$ cat src/rtl/task_pkg.sv
// Shared types and constants for the task record path between the serial
// receiver, the record FIFO and the minimization core.
package task_pkg;

  typedef struct packed {
    logic [0:31] data;
    logic [2:0]  capacity;
    logic [2:0]  error;
  } task_t;

  localparam logic [2:0] ERR_NONE  = 3'd0;
  localparam logic [2:0] ERR_DIGIT = 3'd1;
  localparam logic [2:0] ERR_COUNT = 3'd2;
  localparam logic [2:0] CAP_MIN   = 3'd3;
  localparam logic [2:0] CAP_MAX   = 3'd5;

endpackage

$ cat src/rtl/task_fifo_mem.sv
// Record storage: DEPTH slots of task_t, one synchronous write port and one
// asynchronous read port. Contents are deliberately left unreset.
module task_fifo_mem
  import task_pkg::*;
#(
  parameter int DEPTH = 4,
  localparam int PTR_W = $clog2(DEPTH)
) (
  input  logic             clk,
  input  logic             we,
  input  logic [PTR_W-1:0] waddr,
  input  task_t            wdata,
  input  logic [PTR_W-1:0] raddr,
  output task_t            rdata
);

  task_t mem_q [DEPTH];

  // Slot write on accepted push.
  always_ff @(posedge clk) begin
    if (we) begin
      mem_q[waddr] <= wdata;
    end
  end

  // Show-ahead read of the head slot.
  always_comb begin
    rdata = mem_q[raddr];
  end

endmodule

$ cat src/rtl/task_fifo.sv
// Show-ahead record FIFO: pushes on the rising edge of in_write, presents the
// head record over valid/ready and counts records dropped while full.
module task_fifo
  import task_pkg::*;
#(
  parameter int DEPTH  = 4,
  parameter int DROP_W = 8
) (
  input  logic                     clk,
  input  logic                     rst,
  input  logic [0:31]              in_data,
  input  logic [2:0]               in_capacity,
  input  logic [2:0]               in_error,
  input  logic                     in_write,
  output logic [0:31]              out_data,
  output logic [2:0]               out_capacity,
  output logic [2:0]               out_error,
  output logic                     out_valid,
  input  logic                     out_ready,
  output logic [$clog2(DEPTH):0]   count,
  output logic                     full,
  output logic                     empty,
  output logic                     overflow,
  output logic [DROP_W-1:0]        drop_cnt,
  input  logic                     ovf_clr
);

  localparam int PTR_W = $clog2(DEPTH);
  localparam int CNT_W = PTR_W + 1;

  logic              write_q, write_d;
  logic [PTR_W-1:0]  wr_ptr_q, wr_ptr_d;
  logic [PTR_W-1:0]  rd_ptr_q, rd_ptr_d;
  logic [CNT_W-1:0]  count_q, count_d;
  logic              full_q, full_d;
  logic              empty_q, empty_d;
  logic              overflow_q, overflow_d;
  logic [DROP_W-1:0] drop_cnt_q, drop_cnt_d;
  logic [DROP_W-1:0] drop_base_s;
  logic              push_s, pop_s, accept_s, drop_s;
  task_t             wr_rec_s, head_s;

  function automatic logic [DROP_W-1:0] sat_inc(input logic [DROP_W-1:0] v);
    if (v == {DROP_W{1'b1}}) begin
      return v;
    end else begin
      return v + DROP_W'(1);
    end
  endfunction

  task_fifo_mem #(.DEPTH(DEPTH)) u_mem (
    .clk   (clk),
    .we    (accept_s),
    .waddr (wr_ptr_q),
    .wdata (wr_rec_s),
    .raddr (rd_ptr_q),
    .rdata (head_s)
  );

  // Handshake decode, pointer/count update and drop accounting.
  always_comb begin
    write_d  = in_write;
    push_s   = in_write & ~write_q;
    pop_s    = ~empty_q & out_ready;
    // A pop in the same cycle frees the slot, so a push into a full FIFO is kept.
    accept_s = push_s & (~full_q | pop_s);
    drop_s   = push_s & full_q & ~pop_s;
    wr_rec_s = '{data: in_data, capacity: in_capacity, error: in_error};

    if (accept_s) begin
      wr_ptr_d = wr_ptr_q + PTR_W'(1);
    end else begin
      wr_ptr_d = wr_ptr_q;
    end

    if (pop_s) begin
      rd_ptr_d = rd_ptr_q + PTR_W'(1);
    end else begin
      rd_ptr_d = rd_ptr_q;
    end

    case ({accept_s, pop_s})
      2'b10:   count_d = count_q + CNT_W'(1);
      2'b01:   count_d = count_q - CNT_W'(1);
      default: count_d = count_q;
    endcase
    full_d  = (count_d == CNT_W'(DEPTH));
    empty_d = (count_d == CNT_W'(0));

    // Clear takes effect before a coincident drop is counted.
    if (ovf_clr) begin
      drop_base_s = {DROP_W{1'b0}};
    end else begin
      drop_base_s = drop_cnt_q;
    end
    if (drop_s) begin
      overflow_d = 1'b1;
      drop_cnt_d = sat_inc(drop_base_s);
    end else begin
      overflow_d = overflow_q & ~ovf_clr;
      drop_cnt_d = drop_base_s;
    end
  end

  // State registers; write_q resets high so a level held through reset never pushes.
  always_ff @(posedge clk or posedge rst) begin
    if (rst) begin
      write_q    <= 1'b1;
      wr_ptr_q   <= {PTR_W{1'b0}};
      rd_ptr_q   <= {PTR_W{1'b0}};
      count_q    <= {CNT_W{1'b0}};
      full_q     <= 1'b0;
      empty_q    <= 1'b1;
      overflow_q <= 1'b0;
      drop_cnt_q <= {DROP_W{1'b0}};
    end else begin
      write_q    <= write_d;
      wr_ptr_q   <= wr_ptr_d;
      rd_ptr_q   <= rd_ptr_d;
      count_q    <= count_d;
      full_q     <= full_d;
      empty_q    <= empty_d;
      overflow_q <= overflow_d;
      drop_cnt_q <= drop_cnt_d;
    end
  end

  // Head record, forced to zero while empty.
  always_comb begin
    if (empty_q) begin
      out_data     = 32'd0;
      out_capacity = 3'd0;
      out_error    = 3'd0;
    end else begin
      out_data     = head_s.data;
      out_capacity = head_s.capacity;
      out_error    = head_s.error;
    end
    out_valid = ~empty_q;
    count     = count_q;
    full      = full_q;
    empty     = empty_q;
    overflow  = overflow_q;
    drop_cnt  = drop_cnt_q;
  end

endmodule

$ cat config.mk
export PLATFORM = asap7
export DESIGN_NAME = task_fifo
export DESIGN_NICKNAME = d
export VERILOG_FILES = /design/src/rtl/task_pkg.sv /design/src/rtl/task_fifo_mem.sv /design/src/rtl/task_fifo.sv
export SDC_FILE = /design/constraint.sdc
export NUM_CORES = 1
export LEC_CHECK = 0
export BUFFER_PORTS_ARGS = -buffer_cell BUFx2_ASAP7_75t_R
export CORE_AREA = 2 2 22.5 22.7
export CORNER = WC
export DETAILED_ROUTE_END_ITERATION = 7
export DIE_AREA = 0 0 24.5 24.7
export PLACE_DENSITY = 0.52
export SLEW_MARGIN = 20
export SYNTH_ARGS = -nofsm -noshare
export SYNTH_HDL_FRONTEND = slang
export SYNTH_HIERARCHICAL = 1
export SYNTH_MINIMUM_KEEP_SIZE = 0
export SYNTH_SLANG_ARGS = --single-unit
$ cat constraint.sdc
# times in ps, capacitances in fF
create_clock -name clk -period 530 [get_ports clk]
set_input_delay 106 -clock clk [delete_from_list [all_inputs] [get_ports clk]]
set_output_delay 106 -clock clk [all_outputs]
set_load 2 [all_outputs]
# Word level (Yosys, flattened, before mapping)

Memory sizes are Yosys's and may differ from the RTL's.
Cells that the tools add are included.

Input bits: 43
Register bits: 19
Memories: 1
Bits in writable memories: 152
Word-level logic and storage cells: 41
Output and inout port bits: 53

Memory list:

| name        | words | width | read ports | clocked after Yosys merged registers in | write ports | line                | source |
|---|---|---|---|---|---|---|---|
| u_mem.mem_q | 4     | 38    | 1          | 0                                       | 1           | task_fifo_mem.sv:17 | `task_t mem_q [DEPTH];` |

Mux-type cells: 10
Bitwise logic cells: 12
Add/sub/neg operators: 5
Equality and inequality tests: 4
Reductions and logical operators: 1

Operators with widths:

| operator                                         | count |
|---|---|
| two-way mux 32 bit                               | 1 |
| two-way mux 8 bit                                | 3 |
| adder 8 x 1 -> 8 bit, second input constant      | 1 |
| == test 8 bit, second input constant             | 1 |
| AND 1 bit                                        | 6 |
| two-way mux 3 bit                                | 2 |
| one-hot mux 3 bit (2 select lines)               | 1 |
| NOT 1 bit                                        | 5 |
| adder 2 x 1 -> 2 bit, second input constant      | 2 |
| adder 3 x 1 -> 3 bit, second input constant      | 1 |
| == test 3 bit, second input constant             | 1 |
| logical NOT 3 bit                                | 1 |
| two-way mux 1 bit                                | 3 |
| subtractor 3 x 1 -> 3 bit, second input constant | 1 |
| == test 2 x 1 -> 1 bit, second input constant    | 1 |
| == test 2 bit, second input constant             | 1 |
| bitwise OR 1 bit                                 | 1 |

# Logic depth before layout (Yosys ltp)

Gate-level depths: netlist (run 1).

Depth after elaboration: 7
Depth in mapped cells: 9
Depth with buffers taken out: 8

# Modules after synthesis

The synthesis (run 1) kept the hierarchy.

By module, submodules not included:

| module        | seq. area each (um^2) | area each (um^2) | cells each | instances |
|---|---|---|---|---|
| task_fifo_mem | 44.323                | 104.407          | 847        | 1 |
| task_fifo     | 7.203                 | 19.639           | 157        | 1 |

# Least setup slack after synthesis (run 1)

No wires, ideal clock.

Path type: reg2reg
Start point: reg empty_q (netlist: empty)
End point: reg full_q (netlist: full)
Clock period less this slack: 467.6 ps
Library setup time: 11.2 ps
Data required time: 518.8 ps
Cell stages (with the launch flop): 10
Path slack: 62.4 ps
Data arrival time: 456.5 ps
Cell sequence: DFFASRHQNx1 > AND2x4 > NAND2x2 > INVx2 > FAx1 > INVx1 > AND4x1 > OR3x1 > OA211x2 > BUFx2

Cells in the longest elaborated chain, start to end: 7

RTL lines:

| what                                                           | line             | source |
|---|---|---|
| start, declared                                                | task_fifo.sv:36  | `logic empty_q, empty_d;` |
| start signal, assigned                                         | task_fifo.sv:122 | `empty_q <= empty_d;` |
| NOT 1 bit (*)                                                  | task_fifo.sv:64  | `pop_s = ~empty_q & out_ready;` |
| AND 1 bit (*)                                                  | task_fifo.sv:64  |  |
| bitwise OR 1 bit                                               | task_fifo.sv:66  | `accept_s = push_s & (~full_q \| pop_s);` |
| AND 1 bit                                                      | task_fifo.sv:66  |  |
| == test 2 x 1 -> 1 bit / == test 2 bit (equally long branches) | task_fifo.sv:82  | `case ({accept_s, pop_s})` |
| one-hot mux 3 bit (2 select lines) (*)                         | task_fifo.sv:82  |  |
| == test 3 bit (*)                                              | task_fifo.sv:87  | `full_d = (count_d == CNT_W'(DEPTH));` |
| named net full_d                                               | task_fifo.sv:35  | `logic full_q, full_d;` |
| end signal, assigned                                           | task_fifo.sv:121 | `full_q <= full_d;` |
| end, declared                                                  | task_fifo.sv:35  |  |

The timed path passes the listed nets; every way through them passes the cells marked *.
A chain may end at the register's enable or synchronous reset.

==> impl_metrics.env, run 1 <==
export IMPL_status="finished with violations"
export IMPL_failed_checks="setup timing"
export IMPL_syn_area_um2=124
export IMPL_multi_input_area_um2=59.3
export IMPL_cts_root_buffer="BUFx4"
export IMPL_placeableCoreArea_um2=419
export IMPL_hold_path_class="in2async"
export IMPL_insertion_delay_ps=128
export IMPL_ys_async_sr_fraction_pct=11.1
export IMPL_synth_fa_ha_area_share_pct=0.165
export IMPL_htreeDepth=4
export IMPL_final_cell_mix="DFFHQNx1 (152), INVx1 (131), OA21x2 (117)"
export IMPL_dpl_hpwl_mm=1.96
export IMPL_crit_type="reg2out"
export IMPL_grt_usage_pct=6.25
export IMPL_ant_nets=0
export IMPL_fillers=2006
export IMPL_die_width_um=24.5
export IMPL_fin_ws_ps=-86.5
export IMPL_fin_area_um2=149
export IMPL_antenna_diode_count=0
export IMPL_synth_main_ff_cell="DFFHQNx1"
export IMPL_intPower_mw=1.42
export IMPL_gp_congestion=0.529
export IMPL_critPathCaptureType="primary output"
export IMPL_pwr_share_comb_pct=55.7
export IMPL_post_dp_cell_area_um2=132
export IMPL_drtIter0Drc=186
export IMPL_power_density_nw_per_um2=14300
export IMPL_routed_via_density=6.97
export IMPL_synth_comb_area_leader="simple AND/OR/NAND/NOR gates"
export IMPL_clkTransAtPathRegs_ps=25
export IMPL_skew_ps=7.01
export IMPL_rsz0062_at_grt="true"
export IMPL_synthSimpleGateAreaFrac_pct=23.6
export IMPL_synth_seq_cells=171
export IMPL_final_util_pct=35.5
export IMPL_layout_commonest_cell="DFFHQNx1"
export IMPL_ir_drop_mv=3.48
export IMPL_wl_mm=3.15
export IMPL_drive_above_1_share_pct=40.8
export IMPL_seq_area_frac_synth_pct=41.5
export IMPL_num_io_pins=96
export IMPL_min_period_ps=617
export IMPL_drv_slew=0
export IMPL_cts_tree="done"
export IMPL_setup_viol=38
export IMPL_clk_path_buf_depth=2
export IMPL_min_period_over_period_pct=116
export IMPL_hold_violations=0
export IMPL_power_static_leakage_nw=1770
export IMPL_clockPowerShare_pct=14.1
export IMPL_die_height_um=24.7
export IMPL_syn_inst=1004
export IMPL_avgSynthCellArea_um2=0.124
export IMPL_cts_sinks=171
export IMPL_fp_dieArea_um2=605
export IMPL_swShare_pct=32.7
export IMPL_vias=9046
export IMPL_synth_warning_count=33
export IMPL_grt_pass1_vias=8312
export IMPL_max_clock_freq_ghz=1.62
export IMPL_regArea_um2=51.5
export IMPL_p_switching_mw=0.694
export IMPL_seqPwrFrac_pct=30.2
export IMPL_drv_cap=0
export IMPL_io_buffers=95
export IMPL_worst_pin_slew_ps=180
export IMPL_yosysUniqueCellTypes=36
export IMPL_nNetsFinal=1179
export IMPL_synthXorXnorAreaFrac_pct=0.787
export IMPL_synth_compound_area_share_pct=22.7
export IMPL_path_max_fanout=5
export IMPL_numCtsBuffers=17
export IMPL_grt_max_degree=64
export IMPL_worstPathArrival_ps=511
export IMPL_max_slew_margin_rel_pct=43.7
export IMPL_overflow=0
export IMPL_start_util_pct=29.6
export IMPL_critPathLaunchType="flip-flop"
export IMPL_grt_pass1_wl_mm=4.73
export IMPL_drtPass1Iterations=4
export IMPL_wire_per_inst_um=2.43
export IMPL_critical_path_required_ps=424
export IMPL_drc=0
export IMPL_synthToLayoutAreaGrowth_pct=19.8
export IMPL_rows=76
==> what timing repair did <==
item	4_1_cts	5_1_grt
endpoints found under the hold margin	1	3
gates resized for setup	117	13
pin swaps	3	3
hold buffers	1	2
setup endpoints to repair	39	39
setup buffers	22	8
gates cloned	13	0
==> stage by stage <==
stage | cells | total power [mW] | hold WS [ps] | setup slack, ps | TNS (ps)
6_report | 1298 | 2.12 | 10.1 | -86.5 | -2895
5_1_grt | 1298 | 2.20 | 0.580 | -110 | -3803
4_1_cts | 1286 | 2.11 | 0.573 | -91.6 | -3081
3_5_place_dp | 1220 | 1.60 | 92.7 | 26.8 | 0
3_3_place_gp | 1220 | 1.60 | 89.1 | 29.0 | 0
2_1_floorplan | 1022 | 1.43 | 85.4 | 62.4 | 0
==> worst max-delay path, stage by stage (launching register included) <==
cell	delay (ps)
DFFASRHQNx1	96
BUFx3	41
INVx5	20
BUFx6f	32
BUFx12f	26
NAND2x1	11
OA211x2	52
AO21x1	39
AND2x2	34
BUFx6f	26
==> synthesized netlist by cell type, drive strengths merged (9+ instances only) <==
cell type / n / area share (%)
NOR2: 43 / 3.0
DFFHQN: 152 / 36
AO21: 118 / 8.6
DFFASRHQN: 19 / 5.8
OA211: 42 / 3.9
AND2: 45 / 3.2
NAND2: 82 / 5.9
AND4: 42 / 3.5
OR3: 49 / 3.5
BUF: 86 / 6.2
OA21: 117 / 9.6
AND3: 9 / 0.74
OR4: 42 / 3.5
INV: 140 / 5.0
==> logic make-up (layout without fill, tap and decap cells) <==
logic type               count (synthesis)  after routing
flip-flops                             171            171
AO/OA/AOI/OAI                          283            283
AND/OR/NAND/NOR                        316            316
adder cells (fa/ha/maj)                  1              1
XOR/XNOR                                 6              6
buffers and inverters                  226            350
other                                    1             19
==> per-layer routing <==
layer	share of wire, %	up-vias	track usage [%]	wire [um]
M7	0	-	0	0
M6	0	0	0	0
M5	2.9	2	1.78	93
M4	7.2	70	2.24	227
M3	47	394	12.3	1500
M2	42	4991	14.2	1340
M1	-	3589	-	-
==> power by group through the flow <==
stage               clock, mW  sequential [mW]  combinational (mW)
floorplan                   0            0.643               0.785
global placement            0            0.650               0.951
detailed placement          0            0.649               0.953
CTS                     0.303            0.638                1.17
global route            0.313            0.649                1.24
finish                  0.299            0.641                1.18
==> sequential cells by signal, summed over array words and instances, names as in the netlist <==
signal,cells
u_mem/mem_q,152
drop_cnt,8
count,3
rd_ptr_q,2
wr_ptr_q,2
empty,1
full,1
overflow,1
write_q,1
==> final timing paths <==
| path | start | to | slack (ps) | depth (start not counted) |
|---|---|---|---|---|
| hold / removal | rst | drop_cnt[3] | 10 | 3 |
| max in group asynchronous | rst | empty | 398 | 5 |
| setup reg to reg | full | u_mem/mem_q[0][18] | 60 | 6 |
| hold reg to reg | count[1] | count[1] | 91 | 1 |
| setup / recovery | rd_ptr_q[1] | out_data[30] | -87 | 9 |
| min in group clk | ovf_clr | drop_cnt[7] | 13 | 2 |
==> final cells by class <==
class	instances	share of cell area [%]
inverter	140	4.26
clock buffer	26	3.85
tie	19	0.559
multi-input combinational	606	39.9
clock inverter	4	0.255
timing repair buffer	179	13.5
sequential	171	34.7
tap	152	2.98
timing repair inverter	1	0.0687
No activity file was read; power rests on OpenSTA's default activity.
==> run 2, diff against run 1 <==
ABC_CLOCK_PERIOD_IN_PS = 530   (was not set)
CORE_AREA = 2 2 21.8 22   (was 2 2 22.5 22.7)
DIE_AREA = 0 0 23.8 24   (was 0 0 24.5 24.7)
SYNTH_HIERARCHICAL = not set   (was 1)
SYNTH_MINIMUM_KEEP_SIZE = not set   (was 0)
==> run 2 against run 1 <==
- the run still ends with setup timing unresolved
- critical path depth down 3
- non-clock buffer count down 4
- via count down 15%
- sequential power up 5.5%
- clock skew up 1.0 ps
- synthesized cell count down 11%
- cell count down 7.2%
- die area down 5.6%
- synthesized area down 6.9%
- largest cell class unchanged
==> impl_metrics.env, run 2 <==
export IMPL_dpl_hpwl_mm=1.56
export IMPL_die_width_um=23.8
export IMPL_ys_async_sr_fraction_pct=11.1
export IMPL_grt_usage_pct=5.37
export IMPL_routed_via_density=6.36
export IMPL_io_buffers=95
export IMPL_drtPass1Iterations=3
export IMPL_worstPathArrival_ps=468
export IMPL_synth_main_ff_cell="DFFHQNx1"
export IMPL_critPathCaptureType="primary output"
export IMPL_syn_area_um2=115
export IMPL_power_total_mw=1.93
export IMPL_power_static_leakage_nw=1560
export IMPL_drv_slew=0
export IMPL_skew_ps=8.02
export IMPL_status="finished with violations"
export IMPL_whs_path_depth=2
export IMPL_fin_ws_ps=-44.1
export IMPL_synth_fa_ha_area_share_pct=0.177
export IMPL_clk_path_buf_depth=2
export IMPL_ant_nets=0
export IMPL_crit_chain="BUFx6f, BUFx12f, NAND2x1, OA211x2, OA21x2, BUFx3"
export IMPL_wl_mm=2.45
export IMPL_drtIter0Drc=177
export IMPL_final_cell_mix="NOR2x1 (159), DFFHQNx1 (152), AO21x1 (126)"
export IMPL_hold_violations=0
export IMPL_overflow=0
export IMPL_seq_area_frac_synth_pct=44.6
export IMPL_fillers=1821
export IMPL_drive_above_1_share_pct=35.5
export IMPL_ir_drop_mv=3.89
export IMPL_crit_type="reg2out"
export IMPL_nNetsFinal=1089
export IMPL_rows=73
export IMPL_power_density_nw_per_um2=14000
export IMPL_avgSynthCellArea_um2=0.129
export IMPL_setup_viol=38
export IMPL_cts_tree="done"
export IMPL_numCtsBuffers=17
export IMPL_top_register="u_mem.mem_q"
export IMPL_layout_commonest_cell="NOR2x1"
export IMPL_critical_path_required_ps=424
export IMPL_timing_rr_start="empty"
export IMPL_ff2ff_path_depth=8
export IMPL_critPathSlowestCell="DFFASRHQNx1"
export IMPL_min_period_ps=574
export IMPL_synth_comb_area_leader="compound AO/OA/AOI/OAI gates"
export IMPL_synthSimpleGateAreaFrac_pct=20.8
export IMPL_startpoint="rd_ptr_q[0]"
export IMPL_netlist_top_cells_area="DFFHQNx1 (38%), NOR2x1 (12%), AO21x1 (9.5%)"
export IMPL_grt_pass1_vias=7070
export IMPL_synthToLayoutAreaGrowth_pct=19.4
export IMPL_antenna_diode_count=0
export IMPL_cts_sinks=171
export IMPL_synth_compound_area_share_pct=24.7
export IMPL_fp_dieArea_um2=571
export IMPL_tns_ps=-1414
export IMPL_hold_slack_ps=18.3
export IMPL_die_height_um=24
export IMPL_synth_seq_cells=171
export IMPL_max_stage_delay_ps=98
export IMPL_max_clock_freq_ghz=1.74
export IMPL_synthXorXnorAreaFrac_pct=0.846
export IMPL_synth_top_area_share_pct=38.4
export IMPL_yosysMostFrequentCell="NOR2x1"
export IMPL_hold_path_class="in2reg"
export IMPL_gp_congestion=0.522
export IMPL_rsz0062_at_grt="true"
export IMPL_grt_pass1_wl_mm=3.80
export IMPL_synth_top_area_cell="DFFHQNx1"
export IMPL_worst_pin_slew_ps=160
export IMPL_cts_root_buffer="BUFx4"
export IMPL_vias=7662
export IMPL_htreeDepth=4
export IMPL_min_from="in_data[30]"
export IMPL_start_util_pct=29.7
export IMPL_yosysUniqueCellTypes=29
export IMPL_synth_common_cells="NOR2x1 (159), DFFHQNx1 (152), AO21x1 (126)"
export IMPL_min_period_over_period_pct=108
export IMPL_insertion_delay_ps=133
export IMPL_critPathLaunchType="flip-flop"
export IMPL_final_util_pct=35.5
export IMPL_max_slew_margin_rel_pct=50.0
export IMPL_drc=0
export IMPL_syn_inst=897
export IMPL_path_max_fanout=34
export IMPL_largest_register_ffs=152
export IMPL_clkTransAtPathRegs_ps=25
export IMPL_num_io_pins=96
export IMPL_synth_warning_count=1
export IMPL_grt_max_degree=41
export IMPL_drv_cap=0
export IMPL_wire_per_inst_um=2.04
export IMPL_placeableCoreArea_um2=388
export IMPL_failed_checks="setup timing"
[run 2: changes by cell type in the layout (fill, tap and decap cells not counted), sizes merged, moves of 38 or more]
cell   before  now
AND2       45    6
OR3        49    8
OA21      117   40
AO21      118  156
OA211      42   80
INV       145  103
NOR2       43  159
[run 2: per-layer routing]
metal,part of all wire [%],routed length [um],GRT usage (%)
M2,45,1090,12.0
M3,44,1090,9.60
M4,7.3,178,2.89
M5,3.6,89,2.03
M6,0,0,0
M7,0,0,0
[run 2: metrics by stage]
| stage | setup WS (ps) | area, um^2 | std cells |
|---|---|---|---|
| final | -44.1 | 138 | 1204 |
| after detailed placement | 65.7 | 124 | 1118 |
| after CTS | -53.8 | 135 | 1164 |
| after floorplan | 52.3 | 116 | 915 |
| after global routing | -72.7 | 138 | 1204 |
| after global placement | 65.0 | 124 | 1118 |
[run 2: layout make-up]
class / count / area (um^2) / area share, %
repair inverters: 1 / 0.0875 / 0.0635
tie cells: 19 / 0.831 / 0.603
inverters: 97 / 4.32 / 3.13
clock buffers: 27 / 5.82 / 4.22
multi-input cells: 563 / 53.8 / 39.1
clock inverters: 5 / 0.408 / 0.296
repair buffers: 175 / 16.8 / 12.2
well taps: 146 / 4.26 / 3.09
flip-flops and latches: 171 / 51.5 / 37.4
[run 2: logic make-up after synthesis]
family                     Yosys count
AOI/OAI and AO/OA                  285
adders and majority gates            1
other                                1
xor gates and xnor gates             6
buffers and inverters              162
and+or+nand+nor                    271
DFF                                171
[run 2: critical path: cells and delay by family (launching register included)]
| kind | cells | cell delay, ps |
|---|---|---|
| buffers and inverters | 3 | 114 |
| DFF | 1 | 98 |
| AOI/OAI and AO/OA | 2 | 95 |
| and+or+nand+nor | 1 | 17 |
[run 2: timing repair]
action	4_1_cts	5_1_grt
gates resized for setup	89	13
cloned	5	0
hold buffers	3	38
endpoints found under the hold margin	3	134
pin swaps	0	4
endpoints found under the setup margin	40	40
setup buffers	6	2
[run 2: power breakdown]
group / internal (mW) / total [mW] / switching, mW
Sequential: 0.566 / 0.676 / 0.109
Clock: 0.184 / 0.299 / 0.115
Combinational: 0.562 / 0.952 / 0.389
Total: 1.31 / 1.93 / 0.613
[run 2: worst paths after layout]
| path | end | slack, ps |
|---|---|---|
| worst max-delay path | out_data[15] | -44 |
| worst min-delay path | u_mem.mem_q[2][7] | 18 |
| worst max register to register | full | 81 |
| worst min register to register | count[1] | 89 |
| max in group asynchronous | full | 366 |
| min in group asynchronous | drop_cnt[6] | 35 |
==> run 3, diff against run 2 <==
CTS_BUF_LIST = BUFx16f_ASAP7_75t_R   (was not set)
==> run 3 against run 2 <==
- the flow still finishes with violations (setup timing)
- combinational power up 9%
- cell count is 2.5% lower
- critical path depth grew 1
- critical endpoint is now out_data[19]
- core utilization up 0.59 points
- non-clock buffer count fell by 32
- clock skew is 2.1 ps higher
==> impl_metrics.env, run 3 (synthesis gave the netlist of run 2 again) <==
export IMPL_tns_ps=-1.65
export IMPL_layout_commonest_cell="NOR2x1"
export IMPL_top_register="u_mem.mem_q"
export IMPL_skew_ps=10.1
export IMPL_overflow=0
export IMPL_cp_num_buf_inv=4
export IMPL_ir_drop_mv=3.47
export IMPL_crit_type="reg2out"
export IMPL_r2r_end="full"
export IMPL_max_slew_margin_rel_pct=41.7
export IMPL_largest_register_ffs=152
export IMPL_path_max_fanout=8
export IMPL_hold_slack_ps=25.1
export IMPL_drv_slew=0
export IMPL_critPathLaunchType="flip-flop"
export IMPL_rsz0062_at_grt="true"
export IMPL_timing_rr_start="empty"
export IMPL_min_period_over_period_pct=100
export IMPL_worst_path_stages=7
export IMPL_hold_buffers=0
export IMPL_hold_violations=0
export IMPL_synthToLayoutAreaGrowth_pct=21.4
export IMPL_wl_mm=2.59
export IMPL_max_stage_delay_ps=85
export IMPL_max_clock_freq_ghz=1.88
export IMPL_clk_path_buf_depth=2
export IMPL_cp_top_family="buffers and inverters"
export IMPL_vias=7612
export IMPL_drtPass1Iterations=4
export IMPL_cts_root_buffer="BUFx16f"
export IMPL_drv_cap=0
export IMPL_power_static_leakage_nw=1630
export IMPL_failed_checks="setup timing"
export IMPL_layout_cells_non_filler=1174
export IMPL_drtIter0Drc=164
export IMPL_min_period_ps=532
export IMPL_cts_tree="done"
export IMPL_final_util_pct=36.1
export IMPL_critical_path_required_ps=424
export IMPL_critPathCaptureType="primary output"
export IMPL_worst_pin_slew_ps=187
export IMPL_worstPathArrival_ps=426
export IMPL_ant_nets=0
export IMPL_r2r_setup_slack_ps=88
export IMPL_fp_dieArea_um2=571
export IMPL_htreeDepth=4
export IMPL_hold_path_class="in2reg"
export IMPL_grt_pass1_vias=6976
export IMPL_crit_end="out_data[19]"
export IMPL_placed_cells=1118
export IMPL_rows=73
export IMPL_start_util_pct=29.7
export IMPL_placeableCoreArea_um2=388
export IMPL_status="finished with violations"
export IMPL_gp_congestion=0.522
export IMPL_dpl_hpwl_mm=1.56
export IMPL_clkTransAtPathRegs_ps=17
export IMPL_critPathSlowestCell="DFFASRHQNx1"
export IMPL_startpoint="rd_ptr_q[0]"
export IMPL_insertion_delay_ps=87
export IMPL_numCtsBuffers=17
export IMPL_crit_chain="BUFx6f, BUFx12f, BUFx12f, NAND2x1, OA211x2, OA21x2, BUFx6f"
export IMPL_grt_pass1_wl_mm=3.68
export IMPL_die_width_um=23.8
export IMPL_dr_wl_m4_um=191
export IMPL_routed_via_density=6.48
export IMPL_io_buffers=95
export IMPL_power_density_nw_per_um2=14800
export IMPL_grt_max_degree=41
export IMPL_grt_usage_pct=5.16
export IMPL_setup_viol=1
export IMPL_fin_ws_ps=-1.65
export IMPL_wl_m3_mm=1.18
export IMPL_nNetsFinal=1059
export IMPL_wire_per_inst_um=2.21
export IMPL_final_cell_mix="NOR2x1 (159), DFFHQNx1 (152), AO21x1 (126)"
export IMPL_antenna_diode_count=0
export IMPL_die_height_um=24
export IMPL_cts_sinks=171
export IMPL_drc=0
export IMPL_num_io_pins=96
export IMPL_ff2ff_path_depth=8
export IMPL_m2_length_mm=1.12
export IMPL_drive_above_1_share_pct=33.9
run 3: cell count changes in the layout (fill, tap and decap cells not counted), sizes merged:
cell,delta
BUF,-38
CKINVDC,+1
INV,+7
run 3: layout make-up:
cell class	instances	area, um^2
Tap cell	146	4.26
Inverter	97	4.52
Clock buffer	21	6.74
Multi-Input combinational cell	563	54.1
Sequential cell	171	51.5
Timing Repair Buffer	143	17.1
Tie cell	19	0.831
Clock inverter	11	0.729
Timing Repair inverter	3	0.350
Fill cell	1788	248
run 3: what timing repair did:
item	in CTS	in global routing
setup buffers	3	5
resized for setup	32	124
setup endpoints to repair	38	38
gates cloned	0	16
pin swaps	0	14
run 3: where the power goes:
| part | leakage [nW] | switching [mW] | internal [mW] | total, mW |
|---|---|---|---|---|
| clock | 158 | 0.128 | 0.217 | 0.345 |
| sequential | 505 | 0.112 | 0.568 | 0.680 |
| combinational | 970 | 0.413 | 0.629 | 1.04 |
run 3: how the worst min path moves through the flow:
stage	startpoint	to	slack, ps	cells past startpoint
after floorplan	drop_cnt[7]	drop_cnt[7]	85	1
after detailed placement	drop_cnt[7]	drop_cnt[7]	90	1
after global routing	in_write	write_q	17	1
final	in_write	write_q	25	1
after global placement	drop_cnt[7]	drop_cnt[7]	89	1
after CTS	in_write	write_q	19	1
run 3: through the flow:
stage	setup WS (ps)	total power [mW]	cell area (um^2)
after floorplan	52.3	1.36	116
after global placement	65.0	1.53	124
after detailed placement	65.7	1.53	124
after CTS	-2.29	1.90	133
after global routing	-18.0	2.16	140
final	-1.65	2.07	140
run 3: worst reg2reg max path: cells and delay by family (launching register included):
family / cells / stage delay, ps
adder cells (fa/ha/maj): 1 / 43
flip-flops: 1 / 106
buffers and inverters: 2 / 51
AO/OA/AOI/OAI: 1 / 54
AND/OR/NAND/NOR: 4 / 176
run 3: layer usage:
layer	vias up	share of wire (%)	track usage, %
M7	-	0	0
M4	76	7.4	2.86
M6	0	0	0
M1	3156	-	-
M5	0	3.8	2.05
M2	4120	43	11.4
M3	260	46	9.18
